### src/rtl/lbp_stream_engine_if.sv
// Bundle of the pixel-ROM read port and the LBP result-RAM write port of
// lbp_stream_engine.
//   gray_ready  1   ROM available / run enable (0 = freeze)
//   gray_data   DW  ROM read data, one cycle after gray_req/gray_addr
//   thr         DW  compare threshold, sampled at frame start
//   gray_req    1   read strobe
//   gray_addr   AW  read address (row*IMG_W + col)
//   lbp_valid   1   result write strobe
//   lbp_addr    AW  result address
//   lbp_data    8   LBP code
//   finish      1   frame complete (level)
// modport master: engine side; modport slave: ROM/RAM/environment side.
interface lbp_stream_engine_if #(
    parameter int DW = 8,
    parameter int AW = 14
);
    logic          gray_ready;
    logic [DW-1:0] gray_data;
    logic [DW-1:0] thr;
    logic          gray_req;
    logic [AW-1:0] gray_addr;
    logic          lbp_valid;
    logic [AW-1:0] lbp_addr;
    logic [7:0]    lbp_data;
    logic          finish;

    modport master (
        input  gray_ready, gray_data, thr,
        output gray_req, gray_addr, lbp_valid, lbp_addr, lbp_data, finish
    );

    modport slave (
        output gray_ready, gray_data, thr,
        input  gray_req, gray_addr, lbp_valid, lbp_addr, lbp_data, finish
    );
endinterface

### src/rtl/lbp_stream_engine.sv
// Streaming 3x3 LBP engine. Reads a gray image from a 1-cycle-latency ROM
// through a sliding column window (9 reads at row start, 3 per code after
// that) and writes the 8-bit code of every interior pixel, in raster order.
// Optionally zero-fills the border addresses after the interior pass.
// Ports:
//   clk    rising-edge clock
//   reset  asynchronous, active-low reset
//   bus    lbp_stream_engine_if.master (ROM read port, result write port,
//          gray_ready run/freeze, thr, finish)
//
// state    | meaning
// ---------+---------------------------------------------------------------
// S_IDLE   | waiting for gray_ready to start a frame
// S_FILL   | issuing the 9 reads of a row's first window (column-major)
// S_STEP   | issuing the 3 reads of the next column, window slides left
// S_DRAIN  | no reads; last capture and last interior write complete
// S_BORDER | one zero write per cycle to the border addresses
// S_DONE   | finish held high until reset
module lbp_stream_engine #(
    parameter int IMG_W       = 128,
    parameter int IMG_H       = 128,
    parameter int DW          = 8,
    parameter int AW          = 14,
    parameter int BORDER_FILL = 0
) (
    input  logic                clk,
    input  logic                reset,
    lbp_stream_engine_if.master bus
);
    typedef enum logic [2:0] {
        S_IDLE, S_FILL, S_STEP, S_DRAIN, S_BORDER, S_DONE
    } state_t;

    localparam logic [AW-1:0] ONE_A    = AW'(1);
    localparam logic [AW-1:0] W_A      = AW'(IMG_W);
    localparam logic [AW-1:0] W2_A     = AW'(2 * IMG_W);
    localparam logic [AW-1:0] W_M1     = AW'(IMG_W - 1);
    localparam logic [AW-1:0] LAST_C   = AW'(IMG_W - 2);
    localparam logic [AW-1:0] LAST_R   = AW'(IMG_H - 2);
    localparam logic [AW-1:0] BOT_BASE = AW'((IMG_H - 1) * IMG_W);

    state_t        state_q, state_d;
    logic [AW-1:0] r_q, r_d, c_q, c_d;
    logic [AW-1:0] rowb_q, rowb_d;          // (r-1)*IMG_W, top row of window
    logic [1:0]    dr_q, dr_d, dc_q, dc_d;  // read position inside window
    logic [1:0]    ph_q, ph_d;              // border phase
    logic [DW-1:0] thr_q, thr_d;

    // Capture pipeline: describes the ROM word arriving this cycle.
    logic          cap_v_q, cap_v_d;
    logic          cap_fill_q, cap_fill_d;
    logic          cap_last_q, cap_last_d;
    logic [1:0]    cap_dr_q, cap_dr_d, cap_dc_q, cap_dc_d;
    logic [AW-1:0] cap_addr_q, cap_addr_d;

    logic [DW-1:0] win_q [3][3];
    logic [DW-1:0] win_d [3][3];

    logic          gray_req_q, gray_req_d;
    logic [AW-1:0] gray_addr_q, gray_addr_d;
    logic          lbp_valid_q, lbp_valid_d;
    logic [AW-1:0] lbp_addr_q, lbp_addr_d;
    logic [7:0]    lbp_data_q, lbp_data_d;
    logic          finish_q, finish_d;

    logic [7:0]    code;
    logic [DW:0]   ref_v;
    logic [AW-1:0] row_off;

    // Window update for the word arriving this cycle. A STEP's first word
    // also slides the window left by one column.
    always_comb begin
        win_d = win_q;
        if (bus.gray_ready && cap_v_q) begin
            if (cap_fill_q) begin
                win_d[cap_dr_q][cap_dc_q] = bus.gray_data;
            end else if (cap_dr_q == 2'd0) begin
                for (int i = 0; i < 3; i++) begin
                    win_d[i][0] = win_q[i][1];
                    win_d[i][1] = win_q[i][2];
                end
                win_d[0][2] = bus.gray_data;
            end else begin
                win_d[cap_dr_q][2] = bus.gray_data;
            end
        end
    end

    // Compare in DW+1 bits so C+thr above the pixel range never wraps.
    always_comb begin
        ref_v   = {1'b0, win_d[1][1]} + {1'b0, thr_q};
        code[0] = ({1'b0, win_d[0][0]} >= ref_v);
        code[1] = ({1'b0, win_d[0][1]} >= ref_v);
        code[2] = ({1'b0, win_d[0][2]} >= ref_v);
        code[3] = ({1'b0, win_d[1][0]} >= ref_v);
        code[4] = ({1'b0, win_d[1][2]} >= ref_v);
        code[5] = ({1'b0, win_d[2][0]} >= ref_v);
        code[6] = ({1'b0, win_d[2][1]} >= ref_v);
        code[7] = ({1'b0, win_d[2][2]} >= ref_v);
    end

    always_comb begin
        state_d     = state_q;
        r_d         = r_q;
        c_d         = c_q;
        rowb_d      = rowb_q;
        dr_d        = dr_q;
        dc_d        = dc_q;
        ph_d        = ph_q;
        thr_d       = thr_q;
        cap_v_d     = cap_v_q;
        cap_fill_d  = cap_fill_q;
        cap_last_d  = cap_last_q;
        cap_dr_d    = cap_dr_q;
        cap_dc_d    = cap_dc_q;
        cap_addr_d  = cap_addr_q;
        gray_req_d  = gray_req_q;
        gray_addr_d = gray_addr_q;
        lbp_valid_d = lbp_valid_q;
        lbp_addr_d  = lbp_addr_q;
        lbp_data_d  = lbp_data_q;
        finish_d    = finish_q;
        row_off     = '0;

        case (state_q)
            S_IDLE: begin
                if (bus.gray_ready) begin
                    state_d    = S_FILL;
                    r_d        = ONE_A;
                    c_d        = ONE_A;
                    rowb_d     = '0;
                    dr_d       = 2'd0;
                    dc_d       = 2'd0;
                    thr_d      = bus.thr;
                    gray_req_d = 1'b1;
                end
            end
            S_FILL, S_STEP, S_DRAIN: begin
                if (bus.gray_ready) begin
                    cap_v_d     = 1'b0;
                    lbp_valid_d = 1'b0;
                    if (cap_v_q && cap_last_q) begin
                        lbp_valid_d = 1'b1;
                        lbp_addr_d  = cap_addr_q;
                        lbp_data_d  = code;
                    end
                    if (state_q == S_DRAIN) begin
                        // Leave once the final capture has been turned into a write.
                        if (!cap_v_q) begin
                            if (BORDER_FILL != 0) begin
                                state_d     = S_BORDER;
                                ph_d        = 2'd0;
                                c_d         = '0;
                                lbp_valid_d = 1'b1;
                                lbp_addr_d  = '0;
                                lbp_data_d  = 8'h00;
                            end else begin
                                state_d  = S_DONE;
                                finish_d = 1'b1;
                            end
                        end
                    end else begin
                        cap_v_d    = 1'b1;
                        cap_fill_d = (state_q == S_FILL);
                        cap_dr_d   = dr_q;
                        cap_dc_d   = dc_q;
                        cap_last_d = (dr_q == 2'd2) && (state_q == S_STEP || dc_q == 2'd2);
                        cap_addr_d = rowb_q + W_A + c_q;
                        if (dr_q != 2'd2) begin
                            dr_d = dr_q + 2'd1;
                        end else begin
                            dr_d = 2'd0;
                            if (state_q == S_FILL && dc_q != 2'd2) begin
                                dc_d = dc_q + 2'd1;
                            end else if (c_q != LAST_C) begin
                                state_d = S_STEP;
                                c_d     = c_q + ONE_A;
                                dc_d    = 2'd2;
                            end else if (r_q != LAST_R) begin
                                state_d = S_FILL;
                                r_d     = r_q + ONE_A;
                                rowb_d  = rowb_q + W_A;
                                c_d     = ONE_A;
                                dc_d    = 2'd0;
                            end else begin
                                state_d    = S_DRAIN;
                                gray_req_d = 1'b0;
                            end
                        end
                    end
                end
            end
            S_BORDER: begin
                // Order: row 0, row H-1, then left/right edge of rows 1..H-2.
                // c_q counts columns in phases 0/1, r_q counts rows in 2/3.
                if (bus.gray_ready) begin
                    lbp_valid_d = 1'b1;
                    lbp_data_d  = 8'h00;
                    case (ph_q)
                        2'd0, 2'd1: begin
                            if (c_q == W_M1) begin
                                c_d        = '0;
                                ph_d       = ph_q + 2'd1;
                                r_d        = ONE_A;
                                lbp_addr_d = (ph_q == 2'd0) ? BOT_BASE : W_A;
                            end else begin
                                c_d        = c_q + ONE_A;
                                lbp_addr_d = lbp_addr_q + ONE_A;
                            end
                        end
                        2'd2: begin
                            ph_d       = 2'd3;
                            lbp_addr_d = lbp_addr_q + W_M1;
                        end
                        default: begin
                            if (r_q == LAST_R) begin
                                state_d     = S_DONE;
                                finish_d    = 1'b1;
                                lbp_valid_d = 1'b0;
                            end else begin
                                ph_d       = 2'd2;
                                r_d        = r_q + ONE_A;
                                lbp_addr_d = lbp_addr_q + ONE_A;
                            end
                        end
                    endcase
                end
            end
            default: ;
        endcase

        // Read address follows the next window position; while frozen the
        // inputs are unchanged so the address is simply held.
        if (state_d == S_FILL || state_d == S_STEP) begin
            case (dr_d)
                2'd0:    row_off = '0;
                2'd1:    row_off = W_A;
                default: row_off = W2_A;
            endcase
            gray_addr_d = rowb_d + row_off + c_d + {{(AW-2){1'b0}}, dc_d} - ONE_A;
        end
    end

    always_ff @(posedge clk or negedge reset) begin
        if (!reset) begin
            state_q     <= S_IDLE;
            r_q         <= ONE_A;
            c_q         <= ONE_A;
            rowb_q      <= '0;
            dr_q        <= 2'd0;
            dc_q        <= 2'd0;
            ph_q        <= 2'd0;
            thr_q       <= '0;
            cap_v_q     <= 1'b0;
            cap_fill_q  <= 1'b0;
            cap_last_q  <= 1'b0;
            cap_dr_q    <= 2'd0;
            cap_dc_q    <= 2'd0;
            cap_addr_q  <= '0;
            win_q       <= '{default: '0};
            gray_req_q  <= 1'b0;
            gray_addr_q <= '0;
            lbp_valid_q <= 1'b0;
            lbp_addr_q  <= '0;
            lbp_data_q  <= 8'h00;
            finish_q    <= 1'b0;
        end else begin
            state_q     <= state_d;
            r_q         <= r_d;
            c_q         <= c_d;
            rowb_q      <= rowb_d;
            dr_q        <= dr_d;
            dc_q        <= dc_d;
            ph_q        <= ph_d;
            thr_q       <= thr_d;
            cap_v_q     <= cap_v_d;
            cap_fill_q  <= cap_fill_d;
            cap_last_q  <= cap_last_d;
            cap_dr_q    <= cap_dr_d;
            cap_dc_q    <= cap_dc_d;
            cap_addr_q  <= cap_addr_d;
            win_q       <= win_d;
            gray_req_q  <= gray_req_d;
            gray_addr_q <= gray_addr_d;
            lbp_valid_q <= lbp_valid_d;
            lbp_addr_q  <= lbp_addr_d;
            lbp_data_q  <= lbp_data_d;
            finish_q    <= finish_d;
        end
    end

    // Strobes are masked while frozen; the held state re-issues them on resume.
    assign bus.gray_req  = gray_req_q & bus.gray_ready;
    assign bus.gray_addr = gray_addr_q;
    assign bus.lbp_valid = lbp_valid_q & bus.gray_ready;
    assign bus.lbp_addr  = lbp_addr_q;
    assign bus.lbp_data  = lbp_data_q;
    assign bus.finish    = finish_q;
endmodule

### src/flat_wrapper.sv
// flat-port wrapper written by rule: the top's interface ports become plain ports
module lbp_stream_engine_flat 
#(
    parameter int IMG_W       = 128,
    parameter int IMG_H       = 128,
    parameter int DW          = 8,
    parameter int AW          = 14,
    parameter int BORDER_FILL = 0
)
  (clk, reset, bus_gray_ready, bus_gray_data, bus_thr, bus_gray_req, bus_gray_addr, bus_lbp_valid, bus_lbp_addr, bus_lbp_data, bus_finish);
  lbp_stream_engine_if #(.DW(DW), .AW(AW)) bus_i ();
  input  logic clk;
  input  logic reset;
  input wire logic [$bits(bus_i.gray_ready)-1:0] bus_gray_ready;
  input wire logic [$bits(bus_i.gray_data)-1:0] bus_gray_data;
  input wire logic [$bits(bus_i.thr)-1:0] bus_thr;
  output wire logic [$bits(bus_i.gray_req)-1:0] bus_gray_req;
  output wire logic [$bits(bus_i.gray_addr)-1:0] bus_gray_addr;
  output wire logic [$bits(bus_i.lbp_valid)-1:0] bus_lbp_valid;
  output wire logic [$bits(bus_i.lbp_addr)-1:0] bus_lbp_addr;
  output wire logic [$bits(bus_i.lbp_data)-1:0] bus_lbp_data;
  output wire logic [$bits(bus_i.finish)-1:0] bus_finish;
  assign bus_i.gray_ready = bus_gray_ready;
  assign bus_i.gray_data = bus_gray_data;
  assign bus_i.thr = bus_thr;
  assign bus_gray_req = bus_i.gray_req;
  assign bus_gray_addr = bus_i.gray_addr;
  assign bus_lbp_valid = bus_i.lbp_valid;
  assign bus_lbp_addr = bus_i.lbp_addr;
  assign bus_lbp_data = bus_i.lbp_data;
  assign bus_finish = bus_i.finish;
  lbp_stream_engine #(.IMG_W(IMG_W), .IMG_H(IMG_H), .DW(DW), .AW(AW), .BORDER_FILL(BORDER_FILL)) u_core (.clk(clk), .reset(reset), .bus(bus_i));
endmodule
### config.mk
export PLATFORM = asap7
export DESIGN_NAME = lbp_stream_engine_flat
export DESIGN_NICKNAME = d
export VERILOG_FILES = /design/src/rtl/lbp_stream_engine_if.sv /design/src/rtl/lbp_stream_engine.sv /design/src/flat_wrapper.sv
export SDC_FILE = /design/constraint.sdc
export NUM_CORES = 1
export LEC_CHECK = 0
export BUFFER_PORTS_ARGS = -buffer_cell BUFx2_ASAP7_75t_R
export CORE_MARGIN = 1.2
export CORE_UTILIZATION = 50
export CORNER = TC
export DETAILED_ROUTE_END_ITERATION = 8
export GPL_TIMING_DRIVEN = 0
export HOLD_SLACK_MARGIN = 8.0
export PLACE_DENSITY = 0.65
export SYNTH_ARGS = -nofsm -noshare
export SYNTH_HDL_FRONTEND = slang
export SYNTH_SLANG_ARGS = --single-unit
export TNS_END_PERCENT = 30
### constraint.sdc
# times in ps, capacitances in fF
create_clock -name clk -period 1340 [get_ports clk]
set_input_delay 67 -clock clk [delete_from_list [all_inputs] [get_ports clk]]
set_output_delay 67 -clock clk [all_outputs]
set_load 2 [all_outputs]
==> results of run 1 <==
timing repair:
| action | in CTS | in global routing |
|---|---|---|
| endpoints found under the hold margin | 43 | 4 |
| hold buffers | 15 | 4 |
| setup endpoints to repair | 0 | 0 |
kinds of logic (layout without fill, tap and decap cells):
family | after synthesis | count (layout) | share of synthesized area [%]
AOI/OAI and AO/OA | 421 | 421 | 24.9
adders and majority gates | 69 | 69 | 5.23
DFF | 191 | 191 | 37.6
and+or+nand+nor | 370 | 370 | 17.6
buffers and inverters | 279 | 389 | 7.82
other | 1 | 191 | 0.0227
xor gates and xnor gates | 82 | 82 | 6.84
cell usage after synthesis (5+ instances only):
library cell / number
OR3x1_ASAP7_75t_R: 45
OAI22x1_ASAP7_75t_R: 17
AOI22x1_ASAP7_75t_R: 27
AND3x1_ASAP7_75t_R: 41
DFFASRHQNx1_ASAP7_75t_R: 191
AO32x1_ASAP7_75t_R: 74
OA21x2_ASAP7_75t_R: 62
AOI211x1_ASAP7_75t_R: 8
OR5x1_ASAP7_75t_R: 6
AOI21x1_ASAP7_75t_R: 19
NOR2x1_ASAP7_75t_R: 89
OAI21x1_ASAP7_75t_R: 33
OR2x2_ASAP7_75t_R: 26
AO21x1_ASAP7_75t_R: 122
FAx1_ASAP7_75t_R: 14
INVx1_ASAP7_75t_R: 188
BUFx2_ASAP7_75t_R: 85
XOR2x2_ASAP7_75t_R: 27
OA211x2_ASAP7_75t_R: 20
AND2x2_ASAP7_75t_R: 56
NAND2x1_ASAP7_75t_R: 57
OR4x1_ASAP7_75t_R: 14
OA22x2_ASAP7_75t_R: 6
XNOR2x2_ASAP7_75t_R: 54
MAJx2_ASAP7_75t_R: 55
AO221x1_ASAP7_75t_R: 21
AND4x1_ASAP7_75t_R: 23
NAND3x1_ASAP7_75t_R: 5
worst max-delay path by stage:
stage                       from                endpoint  slack, ps  cells after the start
2_1_floorplan  u_core.cap_fill_q  u_core.bus.lbp_data[6]        566                     23
5_1_grt        u_core.cap_fill_q  u_core.bus.lbp_data[6]        406                     23
4_1_cts        u_core.cap_fill_q  u_core.bus.lbp_data[6]        444                     23
6_report       u_core.cap_fill_q  u_core.bus.lbp_data[6]        430                     23
3_5_place_dp   u_core.cap_fill_q  u_core.bus.lbp_data[6]        448                     23
3_3_place_gp   u_core.cap_fill_q  u_core.bus.lbp_data[6]        443                     23
flip-flops by register name, indices dropped and copies added, names as in the netlist, 2 cells and up:
signal / flops
u_core.bus.lbp_data: 8
u_core.cap_dr_q: 2
u_core.rowb_q: 14
u_core.dr_q: 2
u_core.win_q: 72
u_core.dc_q: 2
u_core.cap_dc_q: 2
u_core.ph_q: 2
u_core.cap_addr_q: 14
u_core.bus.gray_addr: 14
u_core.state_q: 3
u_core.bus.lbp_addr: 14
u_core.thr_q: 8
u_core.r_q: 14
u_core.c_q: 14
worst min-delay path: cells and delay by family:
family	cells	cell delay, ps
buffers and inverters	4	72
routing by layer:
metal,vias to the layer above,track usage (%),wire (microns)
M1,5277,-,-
M2,8418,29.0,1820
M3,1017,20.6,2070
M4,64,2.77,473
M5,0,2.37,71
M6,0,0,0
M7,-,0,0
power breakdown:
group | total, mW | leakage (nW) | internal, mW | switching (mW)
Sequential | 0.301 | 33.3 | 0.250 | 0.0504
Clock | 0.138 | 7.63 | 0.0716 | 0.0665
Combinational | 0.813 | 124 | 0.389 | 0.424
Total | 1.25 | 165 | 0.711 | 0.541
cell type report:
cell class | count | area share [%]
clock inverters | 9 | 0.409
inverters | 188 | 3.78
plain buffers | 91 | 3.15
well taps | 144 | 1.93
flip-flops and latches | 191 | 33.3
repair buffers | 78 | 3.15
tie cells | 191 | 3.84
multi-input cells | 942 | 48.4
clock buffers | 23 | 2.05
==> impl_metrics.yaml, run 1 <==
global_route:
  gr-usage-all-layers_pct: 11.1
  vias_in_the_first_global_route: 12678
  grt_max_degree: 57
  grt_first_pass_wirelength_mm: 6.86
  grt_overflow_total: 0
power:
  power_mw: 1.25
  cellPowerDensity_nw_per_um2: 5760
  vdd_drop_max_uv: 1770
  total_leakage_power_nw: 165
cells_and_area:
  area_delta_synth_final_pct: 12.8
  fin_area_sq_um: 217
  most-common-layout-cells: "191 x DFFASRHQNx1_ASAP7_75t_R, 191 x TIEHIx1_ASAP7_75t_R, 188 x INVx1_ASAP7_75t_R, 159 x BUFx2_ASAP7_75t_R, 122 x AO21x1_ASAP7_75t_R"
  instances_no_fill: 1857
  layout.core_utilization_pct: 57.2
  proportion_of_layout_cells_with_a_drive_suffix_above_1_pct: 30.3
  fillCellCount: 2138
  nNetsFinal: 1733
  multi_input_area_sq_um: 105
  register_area_sq_um: 72.4
  n_antenna_cell: 0
outcome:
  outcome: "complete, no violations"
floorplan:
  die_y_microns: 22.0
  row_count: 72
  io-pin-count: 58
  die_width_microns: 22.0
  core_area_sq_um: 380
  start_util_pct: 50.7
  design.die.area_sq_um: 485
sta:
  finalMaxSlewViolations: 0
  rsz_0062_raised_after_global_routing: "no"
  max_clock_freq_ghz: 1.10
  worst_slew_pin_slew_ps: 193
  worst_clock_skew_ps: 7.47
  slew_headroom_pct: 39.8
  setup_violations: 0
  worst_slack_ps: 430
  fin_crit_ps: 910
  fin_setup_tns_ps: 0
  timing_hold_violations_final: 0
  finalCritPeriodShare_pct: 67.9
  timing.hold.ws_ps: 17.9
clock_tree:
  worst_skew_pair.late_latency_ps: 94
  cts.root.buffer_cell: "BUFx4_ASAP7_75t_R"
  cts.sinks: 191
  tritoncts: "done"
  cts.htree.levels: 4
  path_clk_slew_ps: 18
  cts_setup_buffers: 0
  cts_resized: 0
  tritoncts.num_buffers: 17
  max-clock-path-buffers: 2
logic_synthesis:
  synth_cells: 1413
  post_synth_instance_area_sq_um: 193
  yosys.area.top_type: "DFFASRHQNx1_ASAP7_75t_R"
  synth.area.top_cells: "DFFASRHQNx1_ASAP7_75t_R 38%, AO21x1_ASAP7_75t_R 5.5%, XNOR2x2_ASAP7_75t_R 4.5%"
  ys.warnings.count: 1
  synth_sequential_area_ratio_pct: 37.6
  synth_top_cell_area_share_pct: 37.6
  ys_dominant_reg_cell: "DFFASRHQNx1_ASAP7_75t_R"
  async_flop_share_pct: 100
  avgSynthCellArea_sq_um: 0.136
  synth_cell_type_count: 43
  synthesized_flop_and_latch_total: 191
place:
  hpwlAfterDp_mm: 3.37
  port_buffers: 56
  routabilityCongestion: 0.590
  placed_cells: 1806
  place_area_sq_um: 211
  dp_slack_ps: 448
setup_path:
  crit_path_max_incr_delay_ps: 143
  timing.critical_path.from_type: "register"
  ff2ff_path_depth: 23
  r2r_end: "u_core.bus.lbp_data[6]"
  worst_reg2reg_startpoint: "u_core.cap_fill_q"
  kind_of_cell_adding_the_most_delay_to_the_critical_path: "buffers and inverters"
  worst-path-max-fanout: 10
  critical_path.slowest_cell: "FAx1_ASAP7_75t_R"
  regToRegSetupSlack_ps: 430
  timing.critical_path.cells: "BUFx2 -> BUFx2 -> BUFx2 -> BUFx2 -> BUFx2 -> AO32x1 -> AO32x1 -> BUFx2 -> FAx1 -> INVx1 -> FAx1 -> INVx1 -> FAx1 -> INVx1 -> FAx1 -> INVx1 -> AO22x1 -> AO211x2 -> AND3x1 -> OAI21x1 -> MAJx2 -> MAJx2 -> OAI22x1"
  worstSetupPathType: "register to register"
  cpMostUsedCell: "BUFx2_ASAP7_75t_R"
  timing.critical_path.arrival_ps: 981
  cp-end-kind: "register"
  cp_data_required_time_ps: 1410
  critical_path.n_buffers_inverters: 10
detailed_routing:
  detail_route.wirelength_mm: 4.44
  vias: 14776
  drt_first_pass_iters: 4
  drt-wirelength-per-cell_microns: 2.39
  drt-initial-drc-count: 450
  drt_drc_violations_left: 0
  antenna_violating_nets_left: 0
  vias_per_cell: 7.96
flow_run:
  max_cap_violations: 0
hold_path:
  hold_class: "input pin to asynchronous set/reset pin"
Note: power is estimated with default switching activity, not from simulation.
==> run 2: changes to the inputs <==
Settings changed: ABC_AREA set to 1.
Clock period 1340 ps to 920 ps, I/O delays scaled along.
==> run 2 against run 1 <==
  * Clock skew decreased by 0.25 ps
  * First-iteration DRC count decreased by 38%
  * Setup slack got worse by 370 ps
  * Wire length increased by 8.2%
  * Critical path depth unchanged
  * Largest power group unchanged
  * Sequential share of layout area decreased by 2.5 points
  * Global-route usage increased by 0.10 points
  * Final cell count increased by 14%
  * Total power increased by 47%
  * Area after synthesis increased by 8.1%
  * Register-to-register slack got worse by 370 ps
  * Critical endpoint is now u_core.bus.lbp_data[3]
==> impl_metrics.yaml, run 2 <==
outcome:
  outcome: "complete, no violations"
setup_path:
  cp_data_required_time_ps: 991
  cp-end-kind: "register"
  timing.critical_path.arrival_ps: 933
  worst-path-max-fanout: 10
  worstSetupPathType: "register to register"
  timing.critical_path.from_type: "register"
logic_synthesis:
  synth.area.top_cells: "DFFASRHQNx1_ASAP7_75t_R 35%, NOR2x1_ASAP7_75t_R 7.5%, NAND2x1_ASAP7_75t_R 6.2%"
  post_synth_instance_area_sq_um: 208
  synth_cells: 1638
  synth_top_cell_area_share_pct: 34.8
  leading_cell_type_by_number_of_instances_after_synthesis: "INVx1_ASAP7_75t_R"
  synth_comb_area_leader: "compound AO/OA/AOI/OAI gates"
  synth_sequential_area_ratio_pct: 34.8
  share_of_the_synthesized_area_in_compound_gates_ao_oa_aoi_oai_pct: 26.5
  avgSynthCellArea_sq_um: 0.127
  yosys.area_share.simple_pct: 24.1
  yosys.area.top_type: "DFFASRHQNx1_ASAP7_75t_R"
  synth_cell_type_count: 46
  ys_dominant_reg_cell: "DFFASRHQNx1_ASAP7_75t_R"
  ys.warnings.count: 1
  synthesized_flop_and_latch_total: 191
  yosys.area_share.xor_xnor_pct: 4.19
  post_synth_fa_ha_maj_area_fraction_pct: 1.62
  async_flop_share_pct: 100
  synth.top_cells.by_count: "268 x INVx1_ASAP7_75t_R, 191 x DFFASRHQNx1_ASAP7_75t_R, 178 x NOR2x1_ASAP7_75t_R, 147 x NAND2x1_ASAP7_75t_R, 109 x AO21x1_ASAP7_75t_R"
global_route:
  grt_max_degree: 76
  grt_first_pass_wirelength_mm: 7.51
  gr-usage-all-layers_pct: 11.2
  vias_in_the_first_global_route: 14177
  grt_overflow_total: 0
cells_and_area:
  proportion_of_layout_cells_with_a_drive_suffix_above_1_pct: 22.2
  fin_area_sq_um: 235
  most_frequent_standard_cell_in_the_layout_excluding_fill_and_tap_cells: "INVx1_ASAP7_75t_R"
  fillCellCount: 2369
  nNetsFinal: 1978
  layout.core_utilization_pct: 56.9
  instances_no_fill: 2108
  largest_register_ffs: 72
  n_antenna_cell: 0
  most-common-layout-cells: "268 x INVx1_ASAP7_75t_R, 191 x DFFASRHQNx1_ASAP7_75t_R, 191 x TIEHIx1_ASAP7_75t_R, 178 x NOR2x1_ASAP7_75t_R, 162 x BUFx2_ASAP7_75t_R"
  area_delta_synth_final_pct: 12.7
  largest-register: "u_core.win_q"
clock_tree:
  tritoncts.num_buffers: 17
  cts_setup_buffers: 0
  cts.htree.levels: 4
  cts.root.buffer_cell: "BUFx4_ASAP7_75t_R"
  max-clock-path-buffers: 2
  tritoncts: "done"
  path_clk_slew_ps: 19
  hold_buffers: 38
  cts_resized: 0
  worst_skew_pair.late_latency_ps: 94
  cts.sinks: 191
detailed_routing:
  drt-wirelength-per-cell_microns: 2.28
  drt-initial-drc-count: 277
  drt_drc_violations_left: 0
  detail_route.wirelength_mm: 4.80
  vias: 15444
  antenna_violating_nets_left: 0
  drt_first_pass_iters: 5
  vias_per_cell: 7.33
power:
  cellPowerDensity_nw_per_um2: 7830
  total_leakage_power_nw: 178
  vdd_drop_max_uv: 3340
  power_mw: 1.84
floorplan:
  design.die.area_sq_um: 520
  row_count: 75
  die_y_microns: 22.8
  core_area_sq_um: 412
  start_util_pct: 50.5
  io-pin-count: 58
  die_width_microns: 22.8
place:
  routabilityCongestion: 0.617
  place_area_sq_um: 226
  placed_cells: 2037
  dp_slack_ps: -12.0
  port_buffers: 57
  hpwlAfterDp_mm: 3.74
sta:
  worst_slew_pin_slew_ps: 255
  setup_violations: 0
  fin_setup_tns_ps: 0
  max_clock_freq_ghz: 1.16
  worst_clock_skew_ps: 7.22
  timing.hold.ws_ps: 14.3
  finalCritPeriodShare_pct: 93.8
  worst_slack_ps: 57.4
  rsz_0062_raised_after_global_routing: "no"
  slew_headroom_pct: 20.4
  timing_hold_violations_final: 0
  finalMaxSlewViolations: 0
  fin_crit_ps: 863
flow_run:
  max_cap_violations: 0
hold_path:
  hold_class: "input pin to asynchronous set/reset pin"
run 2: cell count changes after synthesis, moves of 23 or more:
cell                 previous run  this run
OR2x2_ASAP7_75t_R              26         3
NAND2x1_ASAP7_75t_R            57       147
INVx1_ASAP7_75t_R             188       268
MAJx2_ASAP7_75t_R              55         4
XNOR2x2_ASAP7_75t_R            54        15
AOI21x1_ASAP7_75t_R            19        66
OAI21x1_ASAP7_75t_R            33        92
NOR2x1_ASAP7_75t_R             89       178
run 2: logic make-up (layout without fill, tap and decap cells):
logic type / after synthesis / after routing
AO/OA/AOI/OAI: 489 / 489
adder cells (fa/ha/maj): 18 / 18
XOR/XNOR: 54 / 54
buffers and inverters: 352 / 482
flip-flops: 191 / 191
other: 1 / 191
AND/OR/NAND/NOR: 533 / 533
run 2: final cells by class:
| cell class | count | area (sq um) | area share, % |
|---|---|---|---|
| Tie cell | 191 | 8.35 | 3.56 |
| Sequential cell | 191 | 72.4 | 30.9 |
| Clock buffer | 20 | 3.92 | 1.67 |
| Timing Repair Buffer | 98 | 7.95 | 3.39 |
| Tap cell | 150 | 4.37 | 1.86 |
| Multi-Input combinational cell | 1094 | 117 | 50.1 |
| Buffer | 76 | 6.02 | 2.57 |
| Inverter | 276 | 12.3 | 5.24 |
| Clock inverter | 12 | 1.82 | 0.777 |
run 2: worst max-delay path, stage by stage (launching register included):
cell	delay [ps]
DFFASRHQNx1_ASAP7_75t_R	78
NOR2x1_ASAP7_75t_R	43
INVx1_ASAP7_75t_R	49
AO21x1_ASAP7_75t_R	41
INVx1_ASAP7_75t_R	27
OAI21x1_ASAP7_75t_R	37
AO32x1_ASAP7_75t_R	45
BUFx2_ASAP7_75t_R	24
FAx1_ASAP7_75t_R	22
INVx1_ASAP7_75t_R	18
FAx1_ASAP7_75t_R	22
INVx1_ASAP7_75t_R	19
FAx1_ASAP7_75t_R	24
INVx1_ASAP7_75t_R	18
FAx1_ASAP7_75t_R	25
INVx1_ASAP7_75t_R	20
FAx1_ASAP7_75t_R	24
INVx1_ASAP7_75t_R	19
FAx1_ASAP7_75t_R	137
INVx1_ASAP7_75t_R	42
BUFx2_ASAP7_75t_R	43
AO22x1_ASAP7_75t_R	32
AOI21x1_ASAP7_75t_R	12
OAI22x1_ASAP7_75t_R	14
run 2: power by group:
part	leakage (nW)	switching (mW)	internal, mW
registers	32.3	0.0575	0.326
clock network	7.29	0.101	0.0955
logic	139	0.757	0.500
total	178	0.915	0.921
run 2: worst paths after layout:
kind                                         from                endpoint  slack (ps)  cells past startpoint
worst max-delay path               u_core.cap_v_q  u_core.bus.lbp_data[3]          57                     23
worst min-delay path                        reset        u_core.win_q[47]          14                      5
worst max register to register     u_core.cap_v_q  u_core.bus.lbp_data[3]          57                     23
worst min register to register  u_core.bus.finish       u_core.bus.finish          56                      1
max in group asynchronous                   reset        u_core.win_q[49]         792                      5
min in group clk                 bus_gray_data[3]        u_core.win_q[51]          15                      5
run 2: per-layer routing:
metal / GRT usage (%) / vias to the layer above / routed length, microns
M1: - / 5803 / -
M4: 2.53 / 81 / 342
M3: 24.8 / 789 / 2610
M6: 0 / 0 / 0
M5: 1.92 / 2 / 77
M7: 0 / - / 0
M2: 24.9 / 8769 / 1770
==> run 3: changes to the inputs <==
Settings changed: ABC_AREA 1 to not set.
==> run 3 against run 2 <==
  * Worst hold slack better by 1.2 ps
  * Combinational power down 5%
  * Core utilization up 0.66 points
  * Non-clock buffer count up 14
  * Final cell count down 11%
  * Register-to-register slack better by 7 ps
  * Die area down 6.7%
  * Cell area down 6.8%
  * Wire length down 7.3%
  * Fmax up 0.78%
  * Via count down 4.8%
==> impl_metrics.yaml, run 3 (synthesized netlist as in run 1, its figures left out) <==
outcome:
  outcome: "complete, no violations"
power:
  power_mw: 1.84
  vdd_drop_max_uv: 2590
  total_leakage_power_nw: 166
  cellPowerDensity_nw_per_um2: 8400
clock_tree:
  cts.htree.levels: 4
  worst_skew_pair.late_latency_ps: 95
  max-clock-path-buffers: 2
  tritoncts.num_buffers: 17
  cts_resized: 0
  tritoncts: "done"
  path_clk_slew_ps: 22
  cts.root.buffer_cell: "BUFx4_ASAP7_75t_R"
  cts.sinks: 191
floorplan:
  start_util_pct: 50.7
  row_count: 72
  die_y_microns: 22.0
  design.die.area_sq_um: 485
  core_area_sq_um: 380
  io-pin-count: 58
  die_width_microns: 22.0
sta:
  rsz_0062_raised_after_global_routing: "no"
  finalCritPeriodShare_pct: 93.0
  slew_headroom_pct: 43.9
  max_clock_freq_ghz: 1.17
  fin_crit_ps: 856
  timing_hold_violations_final: 0
  setup_violations: 0
  worst_slew_pin_slew_ps: 180
  finalMaxSlewViolations: 0
  worst_clock_skew_ps: 8.00
  fin_setup_tns_ps: 0
detailed_routing:
  drt_first_pass_iters: 5
  antenna_violating_nets_left: 0
  vias_per_cell: 7.84
  drt_drc_violations_left: 0
  drt-initial-drc-count: 467
  m2Wirelength_mm: 1.85
  drt-wirelength-per-cell_microns: 2.37
  vias: 14707
  m3_wirelength_from_detailed_routing_mm: 2.07
  detail_route.wirelength_mm: 4.45
  detailroute.wirelength.m4_microns: 459
setup_path:
  timing.critical_path.from_type: "register"
  timing.critical_path.arrival_ps: 928
  worst_reg2reg_startpoint: "u_core.cap_fill_q"
  critical_path.slowest_cell: "DFFASRHQNx1_ASAP7_75t_R"
  cp_data_required_time_ps: 992
  regToRegSetupSlack_ps: 64
  crit_path_max_incr_delay_ps: 67
  worst-path-stages: 25
  critical_path.n_buffers_inverters: 12
  cp-end-kind: "register"
  worstSetupPathType: "register to register"
  ff2ff_path_depth: 25
  r2r_end: "u_core.bus.lbp_data[1]"
  kind_of_cell_adding_the_most_delay_to_the_critical_path: "buffers and inverters"
  cpMostUsedCell: "BUFx2_ASAP7_75t_R"
  worst-path-max-fanout: 10
cells_and_area:
  proportion_of_layout_cells_with_a_drive_suffix_above_1_pct: 31.1
  layout.core_utilization_pct: 57.6
  n_antenna_cell: 0
  nNetsFinal: 1752
  area_delta_synth_final_pct: 13.6
  largest-register: "u_core.win_q"
  largest_register_ffs: 72
  most-common-layout-cells: "191 x DFFASRHQNx1_ASAP7_75t_R, 191 x TIEHIx1_ASAP7_75t_R, 188 x INVx1_ASAP7_75t_R, 176 x BUFx2_ASAP7_75t_R, 122 x AO21x1_ASAP7_75t_R"
global_route:
  grt_first_pass_wirelength_mm: 6.89
  grt_max_degree: 57
  grt_overflow_total: 0
  gr-usage-all-layers_pct: 11.2
  vias_in_the_first_global_route: 12762
flow_run:
  max_cap_violations: 0
hold_path:
  hold_class: "input pin to register"
  min_delay_worst_endpoint: "u_core.win_q[28]"
  holdPathStages: 5
  hold_path_startpoint: "bus_gray_data[4]"
place:
  hpwlAfterDp_mm: 3.37
  port_buffers: 56
  routabilityCongestion: 0.590
-- run 3: tightest hold or removal path, cell delays in order --
cell	delay [ps]
BUFx2_ASAP7_75t_R	15
BUFx2_ASAP7_75t_R	25
NOR2x1_ASAP7_75t_R	13
AO21x1_ASAP7_75t_R	18
INVx1_ASAP7_75t_R	8
-- run 3: cell type report --
type | count | area, sq um
fill | 2137 | 161
multi-input combinational | 942 | 105
sequential | 191 | 72.4
tie | 191 | 8.35
timing repair buffer | 97 | 8.27
inverter | 188 | 8.22
buffer | 91 | 6.84
clock buffer | 23 | 4.45
tap | 144 | 4.20
clock inverter | 9 | 0.889
-- run 3: routing by layer --
layer  track usage (%)  share of wire (%)  vias to the layer above
M1                   -                  -                     5316
M2                29.2                 42                     8370
M3                20.7                 47                      961
M4                2.67                 10                       60
M5                2.37                1.6                        0
M6                   0                  0                        0
M7                   0                  0                        -
-- run 3: how the worst max path moves through the flow --
stage | start | end | slack (ps)
2_1_floorplan | u_core.cap_fill_q | u_core.bus.lbp_data[6] | 146
3_3_place_gp | u_core.cap_fill_q | u_core.bus.lbp_data[6] | 23
3_5_place_dp | u_core.cap_fill_q | u_core.bus.lbp_data[6] | 28
4_1_cts | u_core.cap_fill_q | u_core.bus.lbp_data[6] | 24
5_1_grt | u_core.cap_fill_q | u_core.bus.lbp_data[1] | 41
6_report | u_core.cap_fill_q | u_core.bus.lbp_data[1] | 64
-- run 3: metrics by stage --
| stage | instance area [sq um] | instances | hold slack, ps | setup slack (ps) |
|---|---|---|---|---|
| 6_report | 219 | 1876 | 15.5 | 64.1 |
| 5_1_grt | 219 | 1876 | 9.13 | 40.8 |
| 4_1_cts | 219 | 1874 | 10.2 | 24.3 |
| 3_5_place_dp | 211 | 1806 | 50.1 | 27.7 |
| 3_3_place_gp | 209 | 1803 | 55.4 | 22.7 |
| 2_1_floorplan | 201 | 1603 | 19.3 | 146 |
-- run 3: where the power goes --
part	switching [mW]	internal [mW]
registers	0.0734	0.365
clock network	0.0970	0.104
logic	0.620	0.578
total	0.790	1.05
-- run 3: what timing repair did --
| action | in CTS | in global routing |
|---|---|---|
| setup buffers | 0 | 2 |
| endpoints found under the hold margin | 173 | 0 |
| hold buffers | 36 | 0 |
| endpoints found under the setup margin | 0 | 2 |
